[config.mk]
export PLATFORM = ihp-sg13g2
export DESIGN_NAME = snake_body_ctrl
export DESIGN_NICKNAME = d
export VERILOG_FILES = /design/src/rtl/snake_body_ctrl.sv
export SDC_FILE = /design/constraint.sdc
export NUM_CORES = 1
export LEC_CHECK = 0
export ABC_AREA = 1
export BUFFER_PORTS_ARGS = -buffer_cell sg13g2_buf_4
export CAP_MARGIN = 30
export CORE_MARGIN = 20
export CORE_UTILIZATION = 35
export CTS_BUF_LIST = sg13g2_buf_4
export CTS_CLUSTER_DIAMETER = 150
export DETAILED_ROUTE_END_ITERATION = 8
export GPL_ROUTABILITY_DRIVEN = 0
export SLEW_MARGIN = 20
export SYNTH_ARGS = -nofsm -noshare
export SYNTH_HDL_FRONTEND = slang
export SYNTH_SLANG_ARGS = --single-unit
[constraint.sdc]
create_clock -name clk -period 1.6 [get_ports clk]
set_clock_uncertainty 0.2 [all_clocks]
set_input_delay 0.32 -clock clk [delete_from_list [all_inputs] [get_ports clk]]
set_output_delay 0.32 -clock clk [all_outputs]
set_load 0.01 [all_outputs]
[src/rtl/snake_body_ctrl.sv]
// rtl/snake_body_ctrl.sv - sequencer for the free-running snake-body direction shift register
module snake_body_ctrl #(
  parameter int DEPTH    = 220,
  parameter int GRID_W   = 16,
  parameter int GRID_H   = 16,
  parameter int LEN_INIT = 3,
  parameter int HEAD_X0  = 8,
  parameter int HEAD_Y0  = 8,
  parameter int LW       = $clog2(DEPTH + 1),
  localparam int XW      = $clog2(GRID_W),
  localparam int YW      = $clog2(GRID_H)
) (
  input  logic          clk,
  input  logic          rst_n,
  input  logic [1:0]    sr_out,
  output logic [1:0]    sr_in,
  input  logic          step_valid,
  input  logic [1:0]    step_dir,
  input  logic          step_grow,
  output logic          step_ready,
  output logic [XW-1:0] head_x,
  output logic [YW-1:0] head_y,
  output logic [LW-1:0] length,
  output logic          seg_valid,
  output logic [XW-1:0] seg_x,
  output logic [YW-1:0] seg_y,
  output logic          seg_last,
  output logic          frame_done,
  output logic          hit
);

  localparam int PW = (DEPTH > 1) ? $clog2(DEPTH) : 1;
  localparam int CW = (LW > PW) ? LW : PW;
  localparam logic [PW-1:0] PMAX = PW'(DEPTH - 1);
  localparam logic [XW-1:0] XMAX = XW'(GRID_W - 1);
  localparam logic [YW-1:0] YMAX = YW'(GRID_H - 1);
  localparam logic [LW-1:0] LMAX = LW'(DEPTH);

  typedef enum logic [1:0] {S_INIT, S_SCAN, S_GAP} state_t;

  // fwd=1 applies +dir (head advance), fwd=0 applies -dir (walk toward tail)
  function automatic logic [XW-1:0] move_x(input logic [XW-1:0] x, input logic [1:0] d, input logic fwd);
    logic inc, dec;
    inc = fwd ? (d == 2'd0) : (d == 2'd2);
    dec = fwd ? (d == 2'd2) : (d == 2'd0);
    if (inc)      move_x = (x == XMAX) ? '0 : x + XW'(1);
    else if (dec) move_x = (x == '0) ? XMAX : x - XW'(1);
    else          move_x = x;
  endfunction

  function automatic logic [YW-1:0] move_y(input logic [YW-1:0] y, input logic [1:0] d, input logic fwd);
    logic inc, dec;
    inc = fwd ? (d == 2'd1) : (d == 2'd3);
    dec = fwd ? (d == 2'd3) : (d == 2'd1);
    if (inc)      move_y = (y == YMAX) ? '0 : y + YW'(1);
    else if (dec) move_y = (y == '0) ? YMAX : y - YW'(1);
    else          move_y = y;
  endfunction

  state_t        state, state_nx;
  logic [PW-1:0] pos, pos_nx, head_slot, k;
  logic          pend, pend_nx, pend_grow;
  logic [1:0]    pend_dir;
  logic [XW-1:0] cur_x, base_x, nseg_x;
  logic [YW-1:0] cur_y, base_y, nseg_y;
  logic          flag;
  logic          k_last, commit, accept, in_body, is_last, hit_now, frame_hit;

  assign pos_nx    = (pos == PMAX) ? '0 : pos + PW'(1);
  assign k_last    = (state == S_SCAN) && (k == PMAX);
  assign commit    = k_last && pend;
  assign accept    = step_valid && step_ready;
  assign base_x    = (k == '0) ? head_x : cur_x;
  assign base_y    = (k == '0) ? head_y : cur_y;
  assign nseg_x    = move_x(base_x, sr_out, 1'b0);
  assign nseg_y    = move_y(base_y, sr_out, 1'b0);
  assign in_body   = CW'(k) < CW'(length);
  assign is_last   = (CW'(k) + CW'(1)) == CW'(length);
  assign hit_now   = in_body && (nseg_x == head_x) && (nseg_y == head_y);
  assign frame_hit = (k == '0) ? hit_now : (flag | hit_now);

  // Next state, pending-step bookkeeping and the register feed (recirculate by default)
  always_comb begin
    state_nx = state;
    sr_in    = sr_out;
    pend_nx  = pend;
    if (accept) pend_nx = 1'b1;
    case (state)
      S_INIT: begin
        sr_in = 2'd0;
        if (pos == PMAX) state_nx = S_SCAN;
      end
      S_SCAN: begin
        if (commit) begin
          sr_in    = pend_dir;
          pend_nx  = 1'b0;
          state_nx = S_GAP;
        end
      end
      S_GAP: begin
        if (pos_nx == head_slot) state_nx = S_SCAN;
      end
      default: state_nx = S_INIT;
    endcase
  end

  // State, rotating position, frame index and head slot
  always_ff @(posedge clk or negedge rst_n) begin
    if (!rst_n) begin
      state     <= S_INIT;
      pos       <= '0;
      k         <= '0;
      head_slot <= '0;
    end else begin
      state <= state_nx;
      pos   <= pos_nx;
      k     <= ((state == S_SCAN) && !k_last) ? k + PW'(1) : '0;
      if (commit) head_slot <= pos;
    end
  end

  // Step handshake: one pending move, accepted only outside INIT
  always_ff @(posedge clk or negedge rst_n) begin
    if (!rst_n) begin
      pend       <= 1'b0;
      pend_dir   <= 2'd0;
      pend_grow  <= 1'b0;
      step_ready <= 1'b0;
    end else begin
      pend <= pend_nx;
      if (accept) begin
        pend_dir  <= step_dir;
        pend_grow <= step_grow;
      end
      step_ready <= (state_nx != S_INIT) && !pend_nx;
    end
  end

  // Head position and body length move only on commit
  always_ff @(posedge clk or negedge rst_n) begin
    if (!rst_n) begin
      head_x <= XW'(HEAD_X0);
      head_y <= YW'(HEAD_Y0);
      length <= LW'(LEN_INIT);
    end else if (commit) begin
      head_x <= move_x(head_x, pend_dir, 1'b1);
      head_y <= move_y(head_y, pend_dir, 1'b1);
      if (pend_grow && (length != LMAX)) length <= length + LW'(1);
    end
  end

  // Body walk: stream segment coordinates and fold them into the frame collision flag
  always_ff @(posedge clk or negedge rst_n) begin
    if (!rst_n) begin
      cur_x      <= '0;
      cur_y      <= '0;
      seg_x      <= '0;
      seg_y      <= '0;
      seg_valid  <= 1'b0;
      seg_last   <= 1'b0;
      flag       <= 1'b0;
      frame_done <= 1'b0;
      hit        <= 1'b0;
    end else if (state == S_SCAN) begin
      cur_x      <= nseg_x;
      cur_y      <= nseg_y;
      seg_x      <= nseg_x;
      seg_y      <= nseg_y;
      seg_valid  <= in_body;
      seg_last   <= is_last;
      flag       <= frame_hit;
      frame_done <= k_last;
      hit        <= k_last && frame_hit;
    end else begin
      seg_valid  <= 1'b0;
      seg_last   <= 1'b0;
      frame_done <= 1'b0;
      hit        <= 1'b0;
    end
  end

endmodule

Word-level counts from Yosys, hierarchy flattened
Cells that the tools add are included.

Register bits after elaboration: 60. Output and inout port bits: 31. Word-level logic and storage cells: 109.

Add/sub/neg operators: 11. Magnitude comparators: 1. Eq/ne operators: 19. Muxes and demuxes: 34. Bitwise logic cells: 1. Reductions and logical operators: 25.

Operators by type and width (number): 2-to-1 mux 4 bit (18); adder 8 x 1 -> 8 bit (second input constant) (3); adder 4 x 1 -> 4 bit (second input constant) (4); equality test 4 bit (second input constant) (4); equality test 8 bit (2); equality test 8 bit (second input constant) (2); logical NOT 4 bit (4); 2-to-1 mux 8 bit (2); subtractor 4 x 1 -> 4 bit (second input constant) (4); equality test 2 bit (second input constant) (5); logical AND 1 bit (9); equality test 4 bit (2); logical NOT 8 bit (1); less-than comparator 8 bit (1); 2-to-1 mux 1 bit (8); 2-to-1 mux 2 bit (4); != test 8 bit (second input constant) (1); equality test 2 x 1 -> 1 bit (second input constant) (3); logical NOT 2 bit (3); one-hot mux 2 bit (3 select lines) (1); AND reduction 2 bit (3); nonzero test 2 bit (3); one-hot mux 2 bit (2 select lines) (1); logical NOT 1 bit (2); OR 1 bit (1).

Depth between registers and ports, before layout
Gate-level depths: netlist (run 1).

Word-level depth: 13. Gate-level depth with buffers: 19.

Worst setup path after synthesis (run 1)
Ideal clock, no wire load.

Path kind: register -> register. From: register k[3]. To: register hit. Library setup time: 119 ps. Arrival: 1417 ps. Setup slack: -136 ps. Stages on the path, launching flop included: 18. Path buffers: 1. Clock period less this slack: 1736 ps. Path through: dfrbpq_1 > nor2_1 > nand2_1 > nor2_2 > buf_8 > nand2_2 > nand2_1 > nand3_1 > nand2_1 > nand2_1 > nand2_1 > nor2_1 > nor2_1 > nand2_1 > nor2_1 > nand3_1 > nand2_1 > and3_1.

Longest elaborated chain between the ends: 13. Elaborated cells on any way between the ends: 30. Classes of those cells: add/sub: 4; order compare: 1; eq/ne: 5; mux: 12; bitwise: 1; reduce/logical: 7.

Ends and longest elaborated chain: start, declared (RTL line 61) `logic [PW-1:0] pos, pos_nx, head_slot, k;`; start signal, assigned (RTL line 117) `k <= ((state == S_SCAN) && !k_last) ? k + PW'(1) : '0;`; logical NOT 8 bit (RTL line 73, 74, 80); 2-to-1 mux 4 bit (RTL line 73) `assign base_x = (k == '0) ? head_x : cur_x;`; subtractor 4 x 1 -> 4 bit or logical NOT 4 bit (tied branches) (RTL line 47) `else if (dec) move_x = (x == '0) ? XMAX : x - XW'(1);`; 2-to-1 mux 4 bit (2 in series) (RTL line 47); 2-to-1 mux 4 bit (RTL line 46) `if (inc) move_x = (x == XMAX) ? '0 : x + XW'(1);`; equality test 4 bit (RTL line 79) `assign hit_now = in_body && (nseg_x == head_x) && (nseg_y == head_y);`; logical AND 1 bit (2 in series) (RTL line 79); OR 1 bit (RTL line 80) `assign frame_hit = (k == '0) ? hit_now : (flag | hit_now);`; 2-to-1 mux 1 bit (RTL line 80); logical AND 1 bit * (RTL line 173) `hit <= k_last && frame_hit;`; 2-to-1 mux 1 bit * (RTL line 164) `end else if (state == S_SCAN) begin`; end signal, assigned (RTL line 173); end, declared (RTL line 29) `output logic hit`.

Every way passes the cells marked *; elsewhere a longest branch is shown, timed or not. A chain may end at the register's enable or synchronous reset.

Worst setup path after layout (run 1)
From: register k[6]. To: register flag.

Longest elaborated chain between the ends: 11. Elaborated cells on any way between the ends: 26. Classes of those cells: add/sub: 4; order compare: 1; eq/ne: 4; mux: 11; bitwise: 1; reduce/logical: 5.

Ends and longest elaborated chain: logical NOT 8 bit (RTL line 73, 74, 80); 2-to-1 mux 4 bit (RTL line 73); subtractor 4 x 1 -> 4 bit or logical NOT 4 bit (tied branches) (RTL line 47); 2-to-1 mux 4 bit (2 in series) (RTL line 47); 2-to-1 mux 4 bit (RTL line 46); equality test 4 bit (RTL line 79); logical AND 1 bit (2 in series) (RTL line 79); OR 1 bit (RTL line 80); 2-to-1 mux 1 bit * (RTL line 80); end signal, assigned (RTL line 171) `flag <= frame_hit;`; end, declared (RTL line 66) `logic flag;`.

Marked as above.

==> results of run 1 <==
==> routing by layer <==
layer / global-route usage (%) / vias up
Metal1: - / 1948
Metal2: 16.6 / 1520
Metal3: 9.67 / 94
Metal4: 0 / 0
Metal5: 0 / -
==> where the power goes <==
group | switching (mW) | internal, mW
logic | 0.0509 | 0.0365
clock network | 0.410 | 0.412
registers | 0 | 1.97
total | 0.461 | 2.42
==> sequential cells by signal, summed over array words and instances (netlist names), 4 cells and up <==
register and flops:
head_y 4, head_x 4, cur_y 4, head_slot 8, pos 8, seg_x 4, length 8, k 8
==> area by class of cell <==
type | instances | area (um2) | share of cell area [%]
inverters | 64 | 367 | 4.09
multi-input cells | 329 | 3280 | 36.6
flip-flops and latches | 60 | 2960 | 33.0
clock inverters | 14 | 76.2 | 0.850
clock buffers | 17 | 247 | 2.75
repair buffers | 203 | 2040 | 22.7
==> cell usage in the layout (no fill, tap or decap), types with 12 or more instances in the layout <==
cell type  netlist  final
nand2_2          7     43
nand2_1        114     78
o21ai_1         16     16
buf_8            1     14
a21oi_1         16     12
buf_1            5    131
buf_4            0     58
xnor2_1         31     31
nor2_2           5     24
nand3_1         34     34
dfrbpq_1        60     51
inv_1           61     70
buf_2            0     16
nor2_1          57     38
==> per-stage QoR <==
step                instance area, um2  utilization (%)  cells  hold slack [ps]
global placement                  7860             45.5    621             82.7
CTS                               8700             50.4    688             13.3
global route                      8960             51.9    687             7.61
finish                            8960             51.9    687             31.3
floorplan                         6390                -    459             70.2
detailed placement                7860             45.5    621             87.4
==> synthesized netlist by cell type <==
cell type / count / area share (%)
dfrbpq_1: 60 / 46
nand4_1: 4 / 0.69
mux2_1: 5 / 1.4
a22oi_1: 5 / 0.85
nor2_2: 5 / 0.86
inv_2: 3 / 0.34
nor3_1: 10 / 1.4
nand2_2: 7 / 1.2
a21oi_1: 16 / 2.3
nand2b_1: 3 / 0.43
nor4_1: 4 / 0.69
buf_8: 1 / 0.37
nor2b_1: 6 / 0.86
nand2_1: 114 / 13
and2_1: 2 / 0.29
o21ai_1: 16 / 2.3
a21o_1: 1 / 0.20
nor4_2: 1 / 0.34
xor2_1: 7 / 1.6
nor2_1: 57 / 6.5
xnor2_1: 31 / 7.1
inv_1: 61 / 5.2
nand3_1: 34 / 4.9
buf_1: 5 / 0.57
and3_1: 1 / 0.20
==> kinds of logic after synthesis <==
logic type	count (synthesis)	synth area share, %
buffers and inverters	70	6.52
flip-flops	60	46.3
AO/OA/AOI/OAI	38	5.63
AND/OR/NAND/NOR	248	31.4
multiplexers	5	1.43
XOR/XNOR	38	8.69
==> repair_timing <==
action / 4_1_cts / 5_1_grt
setup buffers: 39 / 48
gates resized for setup: 60 / 46
endpoints found under the setup margin: 27 / 42
hold endpoints to repair: 0 / 1
hold buffers: 0 / 1
pin swaps: 32 / 37
==> worst paths after layout <==
check / from / endpoint / slack [ps] / cells past startpoint
hold reg to reg: head_y[3] / head_y[3] / 100 / 1
setup reg to reg: k[6] / flag / -330 / 20
min in group asynchronous: rst_n / head_y[2] / 40 / 1
hold / removal: step_dir[1] / pend_dir[1] / 30 / 3
max in group asynchronous: rst_n / frame_done / 780 / 3
setup / recovery: k[6] / flag / -330 / 20
==> worst max-delay path: stages (launching register included) <==
cell and delay [ps]:
dfrbpq_2 200, buf_1 70, nor2_2 70, nand2_2 60, nor2_2 90, buf_2 100
buf_8 80, nand2_2 50, nand2_2 50, nand3_1 140, nand2_1 80, nand2_2 50
nand2_2 40, nor2_1 50, nor2_2 60, nand2_2 60, nor2_2 50, nand3_1 110
nand2_1 70, nand3_1 70, nand2_1 50
==> metrics.csv, run 1 <==
stage;metric;value;unit
synthesis;Cells after Synth;459;
clock_network;clock latency on the worst-skew pair;290;ps
hold_path;HP Class;input pin to flip-flop;
detailed_routing;Metal4 WL;487;um
detailed_routing;top layer in use;Metal4;
global_routing;pin count of the biggest net entering global routing;17;
die;DIE AREA;0.0305;mm2
pwr;pwr dens;321;mW/mm2
synthesis;synth unique cells;25;
synthesis;Mapped Avg Cell Area;13.8;um2
synthesis;Warnings, synthesis;1;
die;I/O Pins;39;
global_routing;first-pass GRT wire length;22.5;mm
timing;fmax;518;MHz
setup_path;critical path type;flip-flop to flip-flop;
setup_path;Worst EP required;1560;ps
timing;Setup Viol. Count Final;13;
detailed_routing;vias;3562;
run_status;violated checks;fanout limit, setup timing;
setup_path;type of origin of the critical path;flip-flop;
timing;Slew Limit Fails;0;
timing;Final Hold Violating Endpoints;0;
die;Core Rows;34;
synthesis;Post-Syn Area;0.00634;mm2
setup_path;critical path fanouts, max;6;
die;tapcell count;0;
timing;Worst-Margin Slew;222;ps
run_status;status;complete, but fails checks;
synthesis;Synth Register Bits;60;
detailed_routing;overall routed net length;13.9;mm
placement;detailed placement HPWL;10.3;mm
clock_network;H-tree Lvls;4;
pwr;Total Power;2.88;mW
pwr;VDD IR-drop max;4.51;mV
timing;RSZ-0062 raised after global routing;yes;
detailed_routing;drt wl/cell;20.2;um
finish;# fillers;1019;
finish;Synth-to-Final Area Change;41.2;%
detailed_routing;Metal3 Wirelength;5.60;mm
timing;Worst slew margin;91.2;%
clock_network;CTS Sinks;60;
die;Die X;175;um
timing;time the worst path needs with I/O delays and setup;1930;ps
finish;ant diodes;0;
detailed_routing;Initial DRC Count;154;
run;max-cap violations;0;
timing;pins over their fanout limit;1;
global_routing;vias in the first global route;3596;
timing;TNS Setup;-2620;ps
global_routing;GRT Total Usage;6.37;%
global_routing;initial antenna violation count;0;
detailed_routing;Routed Antenna Nets;0;
placement;PortBufs;38;
die;Die Y;175;um
synthesis;Seq/Total Area, Yosys;46.3;%
die;initial core utilization;36.7;%
timing;setup slack after layout;-329;ps
die;core area;0.0173;mm2
synthesis;syn_nets;467;
clock_network;CTS root buf;buf_4;
detailed_routing;wire length on Metal2;7.81;mm
pwr;Leakage Power;570;nW
detailed_routing;DRC viols;0;
global_routing;Overflow after GRT;0;
finish;fraction of layout cells with a size suffix above 1;26.9;%
finish;nets;683;
clock_network;clk slew on worst S/H paths;40;ps
clock_network;clock buffer depth;2;
clock_network;Num CTS Buffers;17;
detailed_routing;Via density;5.18;
detailed_routing;Detailed Routing Iterations Pass 1;5;
placement;pre-CTS setup slack;-278;ps
setup_path;crit end category;flip-flop;
setup_path;Critical Path AT;1890;ps
timing;crit share post-route;121;%
clock_network;CTS tree;done;
(Power assumes the default switching activity.)
==> run 2, diff against run 1 <==
--- a/config.mk
+++ b/config.mk
@@ -8,12 +8,15 @@
 export ABC_AREA = 1
 export BUFFER_PORTS_ARGS = -buffer_cell sg13g2_buf_4
 export CAP_MARGIN = 30
+export CELL_PAD_IN_SITES_DETAIL_PLACEMENT = 0
+export CELL_PAD_IN_SITES_GLOBAL_PLACEMENT = 1
 export CORE_MARGIN = 20
 export CORE_UTILIZATION = 35
 export CTS_BUF_LIST = sg13g2_buf_4
 export CTS_CLUSTER_DIAMETER = 150
 export DETAILED_ROUTE_END_ITERATION = 8
 export GPL_ROUTABILITY_DRIVEN = 0
+export PLACE_DENSITY_LB_ADDON = 0.1
 export SLEW_MARGIN = 20
 export SYNTH_ARGS = -nofsm -noshare
 export SYNTH_HDL_FRONTEND = slang
==> metrics.csv, run 2 (synthesized netlist as in run 1, its figures left out) <==
stage;metric;value;unit
timing;RSZ-0062 raised after global routing;yes;
pwr;Leakage Power;567;nW
clock_network;CTS tree;done;
global_routing;vias in the first global route;3703;
finish;# fillers;1046;
die;Die X;175;um
placement;detailed placement HPWL;10.9;mm
die;initial core utilization;36.7;%
clock_network;clock buffer depth;2;
detailed_routing;Routed Antenna Nets;0;
timing;Slew Limit Fails;0;
setup_path;crit end category;flip-flop;
detailed_routing;overall routed net length;13.7;mm
detailed_routing;DRC viols;0;
die;tapcell count;0;
setup_path;Slowest cell on crit path;dfrbpq_2;
finish;nets;692;
setup_path;critical path fanouts, max;5;
timing;Setup Viol. Count Final;9;
timing;Worst slew margin;90.9;%
die;Die Y;175;um
run;max-cap violations;0;
pwr;Total Power;2.88;mW
finish;Synth-to-Final Area Change;39.6;%
pwr;VDD IR-drop max;6.98;mV
detailed_routing;vias;3458;
clock_network;clk slew on worst S/H paths;40;ps
timing;fmax;536;MHz
global_routing;initial antenna violation count;0;
timing;Final Hold Violating Endpoints;0;
finish;commonest non-fill, non-tap cells in the layout;138 x buf_1, 86 x nand2_1, 70 x inv_1, 57 x buf_4, 48 x dfrbpq_1;
timing;Worst-Margin Slew;228;ps
global_routing;Overflow after GRT;0;
setup_path;delay-heaviest family, CP;simple AND/OR/NAND/NOR gates;
finish;post-route design area;0.00886;mm2
detailed_routing;drt wl/cell;19.7;um
global_routing;first-pass GRT wire length;22.4;mm
finish;ant diodes;0;
timing;crit share post-route;117;%
setup_path;Worst EP required;1570;ps
run_status;violated checks;fanout limit, setup timing;
clock_network;H-tree Lvls;4;
finish;commonest non-fill, non-tap cell in the layout;buf_1;
setup_path;worst path buffer plus inverter count;1;
setup_path;Cell Chain, Critical Path;nor2_2, nand2_2, nor2_2, buf_8, nand2_2, o21ai_1, nand3_1, nand2_2, nand2_2, nand2_1, nand2_1, nand2_1, nand2_1, nor2_1, nand3_1, nand2_1, nand3_1, nand2_1;
setup_path;Critical Path AT;1830;ps
timing;pins over their fanout limit;1;
setup_path;type of origin of the critical path;flip-flop;
hold_path;HP Class;input pin to flip-flop;
pwr;pwr dens;325;mW/mm2
setup_path;critical path type;flip-flop to flip-flop;
placement;PortBufs;38;
clock_network;Num CTS Buffers;17;
timing;setup slack after layout;-266;ps
die;I/O Pins;39;
die;Core Rows;34;
clock_network;CTS Sinks;60;
timing;Hold Slack;19.6;ps
detailed_routing;Detailed Routing Iterations Pass 1;4;
setup_path;Crit path top cell by count;nand2_1;
detailed_routing;Initial DRC Count;132;
global_routing;GRT Total Usage;6.40;%
detailed_routing;Via density;4.97;
placement;Placement Cell Area;0.00803;mm2
setup_path;Worst path max stage delay;200;ps
clock_network;CTS root buf;buf_4;
die;DIE AREA;0.0305;mm2
run_status;status;complete, but fails checks;
global_routing;pin count of the biggest net entering global routing;17;
finish;fraction of layout cells with a size suffix above 1;25.1;%
timing;time the worst path needs with I/O delays and setup;1870;ps
clock_network;clock latency on the worst-skew pair;280;ps
die;core area;0.0173;mm2
[run 2: tightest hold or removal path, cell delays in order]
cell	delay, ps
buf_4	60
nor2_1	60
a21oi_1	30
[run 2: repair_timing]
item | CTS | global route
gates cloned | 0 | 0
setup buffers | 16 | 13
gates resized for setup | 38 | 41
hold buffers | 0 | 2
endpoints found under the hold margin | 0 | 2
setup endpoints to repair | 23 | 33
pin swaps | 16 | 26
[run 2: final timing paths]
check	endpoint	start	slack, ps	depth (start not counted)
setup / recovery	flag	k[1]	-270	18
min in group asynchronous	pos[3]	rst_n	50	1
hold reg to reg	flag	flag	100	2
max in group asynchronous	head_slot[0]	rst_n	750	3
setup reg to reg	flag	k[1]	-270	18
hold / removal	pend_dir[0]	step_dir[0]	20	3
[run 2: power by group]
group | internal, mW | switching, mW
sequential | 1.97 | 0
clock | 0.412 | 0.414
combinational | 0.0343 | 0.0476
[run 2: layout make-up]
class	count	area (um2)	area share, %
inverter	64	363	4.10
sequential	60	2960	33.4
clock inverter	14	76.2	0.860
clock buffer	17	247	2.79
timing repair buffer	212	1980	22.3
multi-input combinational	329	3230	36.5
[run 2: per-stage QoR]
step                TNS (ps)  setup slack (ps)  cells  util [%]
detailed placement     -1910              -253    641      46.5
floorplan               -200             -79.5    459         -
global placement       -1580              -238    641      46.5
finish                 -1430              -266    696      51.3
CTS                    -1670              -259    688      49.9
global route           -3470              -435    696      51.3
[run 2: metal layers]
metal | vias to the layer above | wire length (um) | share of wire (%) | track usage, %
Metal5 | - | 2 | 0.015 | 0
Metal3 | 42 | 6080 | 44 | 10.5
Metal1 | 1951 | - | - | -
Metal4 | 2 | 199 | 1.4 | 0
Metal2 | 1463 | 7460 | 54 | 15.6
==> run 3, diff against run 2 <==
--- a/config.mk
+++ b/config.mk
@@ -10,6 +10,7 @@
 export CAP_MARGIN = 30
 export CELL_PAD_IN_SITES_DETAIL_PLACEMENT = 0
 export CELL_PAD_IN_SITES_GLOBAL_PLACEMENT = 1
+export CORE_ASPECT_RATIO = 1.1
 export CORE_MARGIN = 20
 export CORE_UTILIZATION = 35
 export CTS_BUF_LIST = sg13g2_buf_4
==> metrics.csv, run 3 (synthesized netlist as in run 1, its figures left out) <==
stage;metric;value;unit
run_status;status;complete, but fails checks;
run_status;violated checks;fanout limit, setup timing;
die;initial core utilization;36.4;%
clock_network;Num CTS Buffers;17;
timing;Worst-Margin Slew;236;ps
detailed_routing;drt wl/cell;19.9;um
finish;# fillers;1111;
global_routing;GRT Total Usage;6.39;%
finish;nets;688;
detailed_routing;Initial DRC Count;122;
setup_path;critical path type;flip-flop to output pin;
die;core area;0.0174;mm2
setup_path;Worst EP required;1080;ps
clock_network;clock buffer depth;2;
detailed_routing;DRC viols;0;
clock_network;CTS tree;done;
finish;commonest non-fill, non-tap cell in the layout;buf_1;
pwr;VDD IR-drop max;4.27;mV
global_routing;vias in the first global route;3635;
die;DIE AREA;0.0305;mm2
die;tapcell count;0;
setup_path;critical path fanouts, max;3;
timing;crit share post-route;116;%
timing;Slew Limit Fails;0;
clock_network;CTS root buf;buf_4;
clock_network;H-tree Lvls;4;
timing;Setup Viol. Count Final;9;
hold_path;hold path startpoint;step_grow;
clock_network;clk slew on worst S/H paths;40;ps
global_routing;pin count of the biggest net entering global routing;17;
setup_path;type of origin of the critical path;flip-flop;
timing;setup slack after layout;-263;ps
finish;commonest non-fill, non-tap cells in the layout;137 x buf_1, 87 x nand2_1, 73 x inv_1, 57 x buf_4, 51 x dfrbpq_1;
global_routing;Overflow after GRT;0;
finish;post-route design area;0.00881;mm2
detailed_routing;Detailed Routing Iterations Pass 1;4;
die;Die Y;181;um
global_routing;initial antenna violation count;0;
clock_network;CTS Sinks;60;
detailed_routing;Metal3 Wirelength;5.55;mm
die;Die X;168;um
placement;Placement Cell Area;0.00797;mm2
setup_path;Worst Setup SP;k[6];
run;max-cap violations;0;
global_routing;first-pass GRT wire length;22.2;mm
die;I/O Pins;39;
timing;Worst slew margin;90.6;%
timing;pins over their fanout limit;1;
finish;fraction of layout cells with a size suffix above 1;23.8;%
clock_network;clock latency on the worst-skew pair;290;ps
detailed_routing;Metal4 WL;209;um
detailed_routing;wire length on Metal2;8.03;mm
timing;fmax;537;MHz
setup_path;crit end category;output pin;
die;Core Rows;36;
pwr;Total Power;2.88;mW
detailed_routing;Routed Antenna Nets;0;
pwr;Leakage Power;570;nW
setup_path;reg2reg start;k[0];
finish;Synth-to-Final Area Change;38.9;%
detailed_routing;overall routed net length;13.8;mm
placement;PortBufs;38;
finish;ant diodes;0;
hold_path;HP Class;input pin to flip-flop;
placement;detailed placement HPWL;10.9;mm
detailed_routing;Via density;5.00;
detailed_routing;vias;3465;
pwr;pwr dens;327;mW/mm2
timing;RSZ-0062 raised after global routing;yes;
timing;Final Hold Violating Endpoints;0;
setup_path;Critical Path AT;1340;ps
timing;time the worst path needs with I/O delays and setup;1860;ps
run 3: cell types whose count changed in the layout (fill, tap and decap cells not counted), sizes merged:
cell,previous run,this run
inv,78,79
buf,227,223
run 3: critical path, stage by stage (launching register included):
cell	delay (ps)
dfrbpq_2	200
buf_8	80
inv_4	20
nor2_2	70
buf_1	80
nand3_1	80
nor4_2	110
buf_2	120
o21ai_1	90
nand2_1	60
o21ai_1	60
buf_4	90
run 3: path summary, 6_finish.rpt:
path,cells past startpoint,end,slack (ps)
setup / recovery,11,sr_in[1],-260
hold / removal,2,pend_grow,30
setup reg to reg,17,flag,-260
hold reg to reg,2,head_slot[5],100
max in group asynchronous,3,seg_x[3],780
min in group asynchronous,2,pos[7],170
run 3: final cells by class:
class                   instances  area [um2]  share of cell area [%]
clock inverters                15        81.6                   0.926
flip-flops and latches         60        2960                    33.5
repair buffers                208        1940                    22.1
clock buffers                  17         247                    2.80
multi-input cells             329        3220                    36.6
inverters                      64         363                    4.12
run 3: power by group:
part | total, mW | internal [mW] | switching (mW)
Combinational | 0.0853 | 0.0352 | 0.0500
Clock | 0.821 | 0.414 | 0.406
Sequential | 1.97 | 1.97 | 0
Total | 2.88 | 2.42 | 0.456
run 3: metal layers:
metal	up-vias	share of wire [%]	global-route usage, %
Metal5	-	0	0
Metal4	0	1.5	0.0443
Metal3	32	40	9.82
Metal2	1479	58	16.5
Metal1	1954	-	-
run 3: through the flow:
stage	utilization [%]	worst slack, ps	std cells	setup TNS [ps]	hold slack (ps)
after floorplan	-	-79.5	459	-200	70.2
after global placement	45.7	-287	638	-2420	84.8
after detailed placement	45.7	-303	638	-2720	92.5
after CTS	49.2	-343	684	-1480	17.5
after global routing	50.5	-426	693	-3170	-0.0526
final	50.5	-263	693	-1240	33.9
run 3: repair_timing:
item | 4_1_cts | 5_1_grt
endpoints found under the hold margin | 2 | 0
pin swaps | 21 | 40
setup endpoints to repair | 24 | 27
setup buffers | 12 | 9
gates resized for setup | 32 | 42
hold buffers | 2 | 0
